==> src/rtl/truth_table_scanner.sv <==
// rtl/truth_table_scanner.sv - N-input truth-table evaluator with live path and exhaustive scan stream
module truth_table_scanner #(
    parameter int                N    = 3,
    parameter logic [(1<<N)-1:0] FUNC = 8'h54
) (
    input  logic         clk,
    input  logic         rst_n,
    input  logic [N-1:0] live_in,
    output logic         live_s,
    input  logic         start,
    output logic         busy,
    output logic         out_valid,
    input  logic         out_ready,
    output logic [N-1:0] out_vec,
    output logic         out_s,
    output logic         done,
    output logic [N:0]   ones
);

    typedef enum logic [1:0] {
        IDLE = 2'd0,
        SCAN = 2'd1,
        DONE = 2'd2
    } state_t;

    // Terminal index is compared explicitly so the index never wraps back to 0.
    localparam logic [N-1:0] LAST = {N{1'b1}};

    state_t       state_q;
    logic         live_s_q;
    logic         busy_q;
    logic         out_valid_q;
    logic [N-1:0] index_q;
    logic         out_s_q;
    logic         done_q;
    logic [N:0]   ones_q;

    logic [N-1:0] index_d;
    logic         out_s_d;
    logic         xfer;

    assign index_d = index_q + 1'b1;
    assign out_s_d = FUNC[index_d];
    assign xfer    = out_valid_q & out_ready;

    // Live path: one-cycle registered table lookup, independent of the scan.
    always_ff @(posedge clk or negedge rst_n) begin
        if (!rst_n) begin
            live_s_q <= 1'b0;
        end else begin
            live_s_q <= FUNC[live_in];
        end
    end

    // Scan engine: walks every input vector in order, holding each pair until accepted.
    always_ff @(posedge clk or negedge rst_n) begin
        if (!rst_n) begin
            state_q     <= IDLE;
            busy_q      <= 1'b0;
            out_valid_q <= 1'b0;
            index_q     <= '0;
            out_s_q     <= 1'b0;
            done_q      <= 1'b0;
            ones_q      <= '0;
        end else begin
            case (state_q)
                IDLE: begin
                    done_q <= 1'b0;
                    if (start) begin
                        index_q     <= '0;
                        out_s_q     <= FUNC[0];
                        ones_q      <= '0;
                        busy_q      <= 1'b1;
                        out_valid_q <= 1'b1;
                        state_q     <= SCAN;
                    end
                end
                SCAN: begin
                    if (xfer) begin
                        ones_q <= ones_q + {{N{1'b0}}, out_s_q};
                        if (index_q == LAST) begin
                            out_valid_q <= 1'b0;
                            busy_q      <= 1'b0;
                            done_q      <= 1'b1;
                            state_q     <= DONE;
                        end else begin
                            index_q <= index_d;
                            out_s_q <= out_s_d;
                        end
                    end
                end
                DONE: begin
                    done_q  <= 1'b0;
                    state_q <= IDLE;
                end
                default: begin
                    state_q <= IDLE;
                end
            endcase
        end
    end

    assign live_s    = live_s_q;
    assign busy      = busy_q;
    assign out_valid = out_valid_q;
    assign out_vec   = index_q;
    assign out_s     = out_s_q;
    assign done      = done_q;
    assign ones      = ones_q;

endmodule

==> config.mk <==
export PLATFORM = asap7
export DESIGN_NAME = truth_table_scanner
export DESIGN_NICKNAME = d
export VERILOG_FILES = /design/src/rtl/truth_table_scanner.sv
export SDC_FILE = /design/constraint.sdc
export NUM_CORES = 1
export LEC_CHECK = 0
export ABC_CLOCK_PERIOD_IN_PS = 564
export BUFFER_PORTS_ARGS = -buffer_cell BUFx2_ASAP7_75t_R
export CAP_MARGIN = 5
export CORE_MARGIN = 1.2
export CORE_UTILIZATION = 45
export CORNER = TC
export DETAILED_ROUTE_END_ITERATION = 8
export PLACE_DENSITY = 0.8
export SLEW_MARGIN = 20
export SYNTH_ARGS = -nofsm -noshare
export SYNTH_HDL_FRONTEND = slang
export SYNTH_SLANG_ARGS = --single-unit
==> constraint.sdc <==
# times in ps, capacitances in fF
create_clock -name clk -period 564 [get_ports clk]
set_input_delay 84.6 -clock clk [delete_from_list [all_inputs] [get_ports clk]]
set_output_delay 84.6 -clock clk [all_outputs]
set_load 5 [all_outputs]
==> results.tsv, run 1 <==
stage	metric	value	unit
status	outcome	finished clean	
yosys	Unique masters post-synth	23	
floorplan	row cnt	16	
detailed_routing	via count	727	
detailed_routing	Iter 0 DRT Violations	16	
yosys	area fraction in and, or, nand and nor cells after synthesis	18.1	%
worst_setup_path	CP Class	reg -> out	
worst_setup_path	CP startpoint	out_vec[1]	
clocking	CTS Buf Count	3	
yosys	Compound-Gate Fraction of Synth Area	17.5	%
placement	Buffers on Ports	18	
clocking	clock latency on the worst-skew pair	41	ps
sta	RSZ-0062 raised after global routing	no	
detailed_routing	Via density	5.51	
pwr	total power	0.152	mW
worst_setup_path	worst r2r src	state_q[0]	
worst_setup_path	Worst setup SP type	flip-flop	
finish	number of diodes	0	
worst_setup_path	worst path arrival time	186	ps
pwr	peak supply drop	3190	uV
sta	Hold Violations, Final	0	
finish	fraction of layout cells with a size suffix above 1	33.0	%
placement	DP HPWL	151	um
pwr	leakage	7.51	nW
yosys	Synth Register Bits	13	
clocking	postcts setup bufs	0	
worst_setup_path	CP Capture Type	output pin	
placement	Setup Slack @ Placement	300	ps
pwr	Internal Power	0.0831	mW
yosys	Mapped Cells	68	
sta	Setup Viol. Count Final	0	
floorplan	Starting Density	48.8	%
clocking	CTS H-Tree Depth	1	
sta	Max-slew headroom	79.6	%
pwr	power per cell area	12300	nW/um^2
floorplan	Die Wd	7.01	um
clocking	post-CTS resize count	0	
run	max cap viols	0	
clocking	clk slew on worst S/H paths	23	ps
sta	Worst Skew	2.48	ps
finish	final core occ	63.3	%
finish	Fillers	111	
pwr	clock power share	10.4	%
grt	grt total ovfl	0	
detailed_routing	DRC Markers	0	
yosys	warnings from Yosys	1	
pwr	register share of total power	35.7	%
clocking	clk sinks	13	
detailed_routing	Final ANT Viol Nets	0	
floorplan	Die Area	49.1	um^2
detailed_routing	Post-Route WL	183	um
finish	final-stage net count	108	
finish	Layout Cells excl Fill	132	
yosys	synthesized-area fraction occupied by adder cells	0	%
sta	max frequency	3690	MHz
yosys	XOR/XNOR Fraction of Synth Area	1.68	%
pwr	combinational share of power	53.9	%
placement	placed cell count	128	
sta	Slew @ Worst Pin	65.2	ps
worst_setup_path	CP Data Required Time	479	ps
sta	Max Slew Vio Count	0	
grt	first-pass GRT wire length	301	um
grt	vias in the first global route	701	
floorplan	core area	19.6	um^2
yosys	Mean Syn Cell Area	0.141	um^2
sta	Hold WS	41.4	ps
clocking	CTS tree	built	
yosys	Seq/Total Area, Yosys	51.5	%
yosys	main combinational cell family by area after synthesis	simple AND/OR/NAND/NOR gates	
clocking	CTS Buffer Depth	2	
clocking	CTS Hold Bufs	0	
floorplan	num ports	19	
worst_setup_path	largest fanout on the critical path	5	
placement	post-placement cell area	12.1	um^2
finish	Layout area overhead	29.7	%
placement	GPL Wtd Cong	0.492	
sta	fin crit share	48.0	%
sta	final setup margin	293	ps
worst_hold_path	worst hold-check path type	in -> async	
pwr	Sw Ratio	45.5	%
finish	post-route cell area	12.4	um^2
detailed_routing	DR pass1 iterations	2	
clocking	Clk Tree Root Cell	BUFx2	
yosys	Mapped Area	9.56	um^2
pwr	NetSw	0.0693	mW
sta	fin crit period	271	ps
grt	largest net degree at the start of global routing	14	
sta	setup_tns	0	ps
grt	GRT Total Usage	4.79	%
floorplan	Die Ht	7.01	um
detailed_routing	WL per Instance	1.39	um
-- path summary, 6_finish.rpt --
check,slack (ps),endpoint,cells past startpoint
min in group clk,60,live_s,3
setup reg to reg,325,ones[3],4
setup / recovery,293,out_vec[1],2
max in group asynchronous,504,state_q[1],1
hold reg to reg,63,out_vec[1],1
hold / removal,41,out_vec[0],1
-- sequential cells by signal (all words and copies together), names as in the netlist --
| signal | count |
|---|---|
| out_s | 1 |
| state_q | 2 |
| ones | 4 |
| out_valid | 1 |
| out_vec | 3 |
| done | 1 |
| live_s | 1 |
-- routing by layer --
metal  part of all wire, %  routed length (um)  global-route usage [%]  vias up
M1                       -                   -                       -      278
M2                      34                  63                    9.51      378
M3                      50                  92                    9.77       58
M4                      11                  20                    2.44       13
M5                     3.3                   6                    1.73        0
M6                       0                   0                       0        0
M7                       0                   0                       0        -
-- cell families (layout without fill, tap and decap cells) --
group | count (synthesis) | in the layout
simple gates | 18 | 18
flops | 13 | 13
compound gates | 15 | 15
other cells | 1 | 13
buf+inv | 20 | 40
xor+xnor | 1 | 1
-- power by group through the flow --
stage	clock [mW]	sequential (mW)	combinational, mW
floorplan	0	0.0532	0.0680
global placement	0	0.0547	0.0817
detailed placement	0	0.0552	0.0826
CTS	0.0160	0.0543	0.0828
global route	0.0168	0.0553	0.0864
finish	0.0158	0.0545	0.0822
-- area by class of cell --
cell class | count | area [um^2] | share of cell area (%)
clock buffer | 4 | 0.292 | 2.35
inverter | 18 | 0.802 | 6.46
multi-input combinational | 34 | 3.57 | 28.8
sequential | 13 | 4.93 | 39.7
tap | 32 | 0.933 | 7.52
tie | 13 | 0.569 | 4.58
timing repair buffer | 18 | 1.31 | 10.6
-- cell usage after synthesis --
cell         instances  area share, %
TIEHIx1              1           0.46
AND5x1               3            3.7
OR3x1                5            4.6
BUFx2                1           0.76
AO21x2               2            2.1
AO32x1               1            1.2
OA211x2              2            2.4
OAI21x1              2            2.4
AO21x1               3            2.7
OR4x1                3            3.2
INVx2                1           0.61
NAND2x1              2            1.8
OA21x2               3            3.2
XNOR2x2              1            1.7
AOI221x1             1            2.1
NOR2x1               1           0.91
BUFx6f               1            1.5
AND3x1               2            1.8
INVx1               17            7.8
AOI21x1              1            1.2
OR4x2                1            1.2
DFFASRHQNx1         13             52
AND2x2               1           0.91
-- cells in the final DEF, fill, tap and decap left out, types with 2 or more instances in the layout --
master and n:
NAND2x1 2, TIEHIx1 13, OA211x2 2, OR3x1 5
BUFx2 22, AND5x1 3, OAI21x1 2, DFFASRHQNx1 13
INVx1 17, AO21x1 3, OR4x1 3, AO21x2 2
AND3x1 2, OA21x2 3
-- worst max-delay path, stage by stage, from the launching register on --
cell	delay, ps
DFFASRHQNx1	75
INVx1	33
BUFx2	36
No activity file was read; power rests on OpenSTA's default activity.
==> run 2, diff against run 1 <==
Settings changed: ABC_CLOCK_PERIOD_IN_PS 564 to 280.
Clock period 564 ps to 280 ps, I/O delays scaled along.
==> run 2 against run 1 <==
  * Via count is 1.8% higher
  * Register-to-register slack worse by 280 ps
  * Largest power group unchanged
  * Clock skew is 0.60 ps higher
  * Count of clock-buffer cells in the layout stayed put
  * Total power is 100% higher
  * Highest routed layer unchanged
  * Die area stayed put
  * Critical path depth is 2 higher
  * Critical path type is now reg -> reg
  * Flip-flop and latch count stayed put
==> results.tsv, run 2 (synthesized netlist as in run 1, its figures left out) <==
stage	metric	value	unit	change
status	outcome	finished clean		
pwr	power per cell area	24500	nW/um^2	+99%
finish	final-stage net count	109		+0.93%
clocking	CTS tree	built		
clocking	postcts setup bufs	0		unchanged
placement	post-placement cell area	12.1	um^2	unchanged
worst_setup_path	worst path arrival time	262	ps	+76 ps
clocking	Clk Tree Root Cell	BUFx2		
detailed_routing	Via density	5.56		+1.0%
finish	fraction of layout cells with a size suffix above 1	33.7	%	+0.66 points
sta	Max Slew Vio Count	0		unchanged
sta	Hold Violations, Final	0		unchanged
pwr	peak supply drop	6320	uV	+98%
clocking	CTS H-Tree Depth	1		unchanged
floorplan	Die Wd	7.01	um	unchanged
floorplan	Die Ht	7.01	um	unchanged
worst_setup_path	Worst setup SP type	flip-flop		
finish	number of diodes	0		unchanged
worst_setup_path	CP Data Required Time	305	ps	-175 ps
sta	RSZ-0062 raised after global routing	no		
finish	max FFs per register	4		unchanged
sta	Setup Viol. Count Final	0		unchanged
sta	Max-slew headroom	80.7	%	+1.0 points
floorplan	row cnt	16		unchanged
sta	setup_tns	0	ps	unchanged
detailed_routing	DRC Markers	0		unchanged
finish	post-route cell area	12.5	um^2	+0.59%
clocking	clk sinks	13		unchanged
floorplan	num ports	19		unchanged
worst_setup_path	CP Class	reg -> reg		
clocking	CTS Hold Bufs	1		+1
floorplan	core area	19.6	um^2	unchanged
detailed_routing	DR pass1 iterations	2		unchanged
clocking	CTS Buffer Depth	2		unchanged
detailed_routing	via count	740		+1.8%
clocking	clock latency on the worst-skew pair	41	ps	about the same
finish	Fillers	113		+1.8%
sta	Worst Skew	3.08	ps	+0.603 ps
sta	Hold WS	14.1	ps	-27.3 ps
floorplan	Starting Density	48.8	%	unchanged
worst_hold_path	worst hold-check path type	in -> async		
detailed_routing	Iter 0 DRT Violations	9		-7
run	max cap viols	0		unchanged
worst_setup_path	CP Capture Type	flip-flop		
worst_setup_path	largest fanout on the critical path	5		unchanged
grt	grt total ovfl	0		unchanged
placement	Buffers on Ports	18		unchanged
sta	fin crit period	237	ps	
grt	first-pass GRT wire length	296	um	-1.7%
sta	max frequency	4210	MHz	
detailed_routing	Post-Route WL	173	um	-5.5%
clocking	clk slew on worst S/H paths	24	ps	about the same
placement	DP HPWL	141	um	-7.0%
sta	fin crit share	84.8	%	
finish	leading cell type in the layout, fill and taps excluded	BUFx2		
clocking	post-CTS resize count	0		unchanged
clocking	CTS Buf Count	3		unchanged
placement	GPL Wtd Cong	0.466		-5.3%
sta	Slew @ Worst Pin	61.9	ps	-3.31 ps
grt	largest net degree at the start of global routing	14		unchanged
finish	commonest cells after routing, fill and taps aside	BUFx2, INVx1, DFFASRHQNx1, TIEHIx1, OR3x1		
detailed_routing	Final ANT Viol Nets	0		unchanged
grt	GRT Total Usage	4.63	%	-0.16 points
finish	Layout area overhead	30.5	%	
floorplan	Die Area	49.1	um^2	unchanged
grt	vias in the first global route	707		+0.86%
detailed_routing	WL per Instance	1.30	um	-6.2%
pwr	leakage	7.58	nW	+0.91%
==> run 2: cell count changes in the layout (fill, tap and decap cells not counted) <==
cell	previous run	this run
BUFx2	22	23
==> run 2: final timing paths <==
kind / start / end / slack [ps] / cells after the start
setup / recovery: state_q[0] / ones[3] / 43 / 4
min in group clk: live_in[0] / live_s / 18 / 3
hold / removal: rst_n / out_valid / 14 / 2
max in group asynchronous: rst_n / out_vec[2] / 246 / 2
setup reg to reg: state_q[0] / ones[3] / 43 / 4
hold reg to reg: out_vec[1] / out_vec[1] / 65 / 1
==> run 2: area by class of cell <==
cell class,instances,area [um^2],share of cell area [%]
clock buffers,4,0.292,2.34
inverters,18,0.802,6.43
multi-input cells,34,3.57,28.6
flip-flops and latches,13,4.93,39.5
well taps,32,0.933,7.48
tie cells,13,0.569,4.56
repair buffers,19,1.39,11.1
==> run 2: per-stage QoR <==
stage               total power, mW  setup slack [ps]  utilization [%]  cells
floorplan                     0.244              46.9                -     80
CTS                           0.308              44.7             63.7    133
global placement              0.275              49.5             61.8    128
detailed placement            0.276              45.9             61.8    128
global route                  0.320              36.2             63.7    133
finish                        0.306              42.6             63.7    133
==> run 2: power by group <==
group          internal, mW  total (mW)  leakage [nW]  switching [mW]
clock network        0.0145      0.0317         0.273          0.0172
logic                0.0681       0.165          5.10          0.0969
registers            0.0850       0.109          2.21          0.0240
total                 0.168       0.306          7.58           0.138
==> run 2: per-layer routing <==
layer  track usage [%]  wire length, um  vias to the layer above
M7                   0                0                        -
M3                8.55               82                       47
M5                1.81                8                        0
M6                   0                0                        0
M1                   -                -                      280
M2                10.3               67                      397
M4                2.19               15                       16
==> run 2: critical path, stage by stage, from the launching register on <==
cell,delay (ps)
DFFASRHQNx1,78
INVx1,31
AND5x1,49
AND5x1,44
AO21x2,18
==> run 3, diff against run 2 <==
Settings changed: ABC_AREA set to 1, ABC_CLOCK_PERIOD_IN_PS 280 to 235, CORE_ASPECT_RATIO set to 1.5, PLACE_DENSITY 0.8 to 0.79.
Clock period 280 ps to 235 ps, I/O delays scaled along.
==> run 3 against run 2 <==
  * Routed wire length rose by 1.7%
  * Critical path type unchanged
  * Final cell count increased by 20%
  * Via count rose by 0.27%
  * Count of clock-buffer cells in the layout is the same
  * Hold slack worse by 6.1 ps
  * Sequential share of layout area fell by 6.3 points
  * Largest power group unchanged
  * Sequential power fell by 6%
  * Critical path depth up 3
  * Clock power rose by 16%
==> results.tsv, run 3 <==
stage	metric	value	unit	change
status	outcome	finished clean		
worst_setup_path	Crit path max-delay family	flip-flops		
clocking	CTS tree	built		
grt	vias in the first global route	832		+18%
sta	Slew @ Worst Pin	63.2	ps	+1.31 ps
finish	fraction of layout cells with a size suffix above 1	34.5	%	+0.82 points
grt	GRT Total Usage	4.62	%	-0.0098 points
yosys	synth top area cells	DFFASRHQNx1, AOI21x1, NAND2x1, OAI21x1, NAND3x1		
pwr	Internal Power	0.165	mW	-1.5%
clocking	postcts setup bufs	0		unchanged
pwr	combinational share of power	57.1	%	+3.1 points
clocking	clk sinks	13		unchanged
grt	largest net degree at the start of global routing	14		unchanged
placement	GPL Wtd Cong	0.503		+7.9%
worst_setup_path	worst path bufs/invs	2		+1
yosys	share of async-settable or async-resettable flops after synthesis	100	%	unchanged
pwr	register share of total power	31.6	%	-4.0 points
worst_setup_path	slowest CP cell	DFFASRHQNx1		
pwr	leakage	9.74	nW	+29%
yosys	warnings from Yosys	1		unchanged
floorplan	Die Wd	6.48	um	-7.5%
sta	Worst Skew	3.01	ps	-0.0709 ps
sta	setup_tns	0	ps	unchanged
clocking	post-CTS resize count	0		unchanged
detailed_routing	DRC Markers	0		unchanged
clocking	CTS Buffer Depth	2		unchanged
pwr	NetSw	0.162	mW	+17%
finish	commonest cells after routing, fill and taps aside	BUFx2, INVx1, DFFASRHQNx1, TIEHIx1, NAND2x1		
worst_setup_path	Worst path most repeated cell	NAND2x2		
detailed_routing	Via density	4.64		-17%
yosys	Most used DFF post-synth	DFFASRHQNx1		
sta	max frequency	4460	MHz	+5.9%
clocking	clock latency on the worst-skew pair	41	ps	about the same
yosys	largest area contributor in the netlist	DFFASRHQNx1		
detailed_routing	WL per Instance	1.10	um	-15%
yosys	Mapped Area	11.3	um^2	+18%
worst_setup_path	Worst setup SP type	flip-flop		
worst_setup_path	CP Class	reg -> reg		
yosys	Seq/Total Area, Yosys	43.8	%	-7.7 points
sta	Setup Viol. Count Final	0		unchanged
yosys	Mapped Cells	80		+18%
sta	RSZ-0062 raised after global routing	no		
worst_setup_path	Crit path largest cell delay	79	ps	+2 ps
finish	Layout area overhead	32.0	%	
worst_setup_path	CP Data Required Time	272	ps	-33 ps
detailed_routing	Post-Route WL	176	um	+1.7%
clocking	Clk Tree Root Cell	BUFx2		
yosys	Synth Register Bits	13		unchanged
clocking	CTS Buf Count	3		unchanged
floorplan	Die Area	55.3	um^2	+12%
worst_hold_path	worst hold-check path type	in -> async		
floorplan	core area	23.7	um^2	+21%
pwr	Sw Ratio	49.5	%	+4.3 points
clocking	clk slew on worst S/H paths	23	ps	about the same
placement	DP HPWL	156	um	+11%
sta	Max-slew headroom	80.3	%	-0.41 points
floorplan	Die Ht	8.53	um	+22%
worst_setup_path	critical path, cell by cell	INVx3 -> NOR2x2 -> NAND2x2 -> NAND2x2 -> BUFx3 -> NAND3x1 -> OAI21x1		
pwr	peak supply drop	6910	uV	+9.4%
yosys	count leader, synth	INVx1		
yosys	Unique masters post-synth	20		-13%
placement	Buffers on Ports	18		unchanged
finish	number of diodes	0		unchanged
yosys	Yosys top cell area share	43.8	%	-7.7 points
run	max cap viols	0		unchanged
worst_setup_path	largest fanout on the critical path	6		+1
detailed_routing	Final ANT Viol Nets	0		unchanged
finish	leading cell type in the layout, fill and taps excluded	BUFx2		
floorplan	row cnt	22		+6
floorplan	Starting Density	47.4	%	-1.4 points
detailed_routing	DR pass1 iterations	2		unchanged
worst_setup_path	worst path arrival time	261	ps	about the same
sta	Max Slew Vio Count	0		unchanged
worst_setup_path	worst r2r src	state_q[1]		
worst_setup_path	CP Capture Type	flip-flop		
floorplan	num ports	19		unchanged
yosys	Mean Syn Cell Area	0.141	um^2	about the same
pwr	clock power share	11.3	%	+0.9 points
finish	max FFs per register	4		unchanged
detailed_routing	Iter 0 DRT Violations	25		+16
sta	fin crit period	224	ps	-13.2 ps
detailed_routing	via count	742		+0.27%
grt	grt total ovfl	0		unchanged
sta	fin crit share	95.4	%	+11 points
grt	first-pass GRT wire length	319	um	+7.8%
yosys	commonest cells in the netlist	INVx1, DFFASRHQNx1, NAND2x1		
sta	Hold WS	8.01	ps	-6.06 ps
finish	final-stage net count	124		+14%
pwr	power per cell area	22000	nW/um^2	-10%
sta	Hold Violations, Final	0		unchanged
worst_setup_path	CP startpoint	state_q[1]		
clocking	CTS H-Tree Depth	1		unchanged
## run 3: what timing repair did
item	4_1_cts	5_1_grt
setup endpoints to repair	0	0
hold buffers	1	0
endpoints found under the hold margin	13	0
## run 3: cell families (layout without fill, tap and decap cells)
logic type,count (synthesis),count (layout),synth area share (%)
AOI/OAI and AO/OA,18,18,18.0
xor gates and xnor gates,1,1,1.42
and+or+nand+nor,27,27,27.3
other,1,13,0.389
buffers and inverters,20,44,9.07
DFF,13,13,43.8
## run 3: final cells by class
class	instances	area, um^2
Clock buffer	4	0.292
Fill cell	143	8.88
Inverter	18	0.875
Multi-Input combinational cell	46	5.26
Sequential cell	13	4.93
Tap cell	44	1.28
Tie cell	13	0.569
Timing Repair Buffer	22	1.65
## run 3: path summary, 6_finish.rpt
kind	end	slack (ps)	cells after the start
setup / recovery	out_vec[1]	11	7
hold / removal	state_q[0]	8	2
setup reg to reg	out_vec[1]	11	7
hold reg to reg	ones[2]	57	1
max in group asynchronous	out_vec[2]	209	2
min in group clk	live_s	12	3
## run 3: power by group through the flow
stage / Clock, mW / Sequential (mW) / Combinational, mW
6_report: 0.0369 / 0.103 / 0.187
5_1_grt: 0.0402 / 0.105 / 0.197
4_1_cts: 0.0378 / 0.103 / 0.188
3_5_place_dp: 0 / 0.105 / 0.187
3_3_place_gp: 0 / 0.104 / 0.186
2_1_floorplan: 0 / 0.103 / 0.148
## run 3: worst reg2reg max path, stage by stage (launching register included)
cell,delay (ps)
DFFASRHQNx1,79
INVx3,16
NOR2x2,15
NAND2x2,24
NAND2x2,22
BUFx3,32
NAND3x1,18
OAI21x1,14
## run 3: through the flow
step	setup slack (ps)	area, um^2	power [mW]	utilization [%]	instances
floorplan	15.2	11.8	0.251	-	92
global placement	12.8	14.5	0.290	61.1	155
detailed placement	7.17	14.5	0.292	61.1	155
CTS	9.92	14.9	0.329	62.6	160
global route	1.23	14.9	0.341	62.6	160
finish	10.8	14.9	0.327	62.6	160
## run 3: routing by layer
metal | part of all wire [%] | wire (um) | up-vias | global-route usage [%]
M7 | 0 | 0 | - | 0
M6 | 0 | 0 | 0 | 0
M4 | 5.7 | 10 | 18 | 1.29
M3 | 55 | 97 | 40 | 10.4
M2 | 31 | 54 | 383 | 7.69
M1 | - | - | 301 | -
M5 | 7.4 | 13 | 0 | 3.10
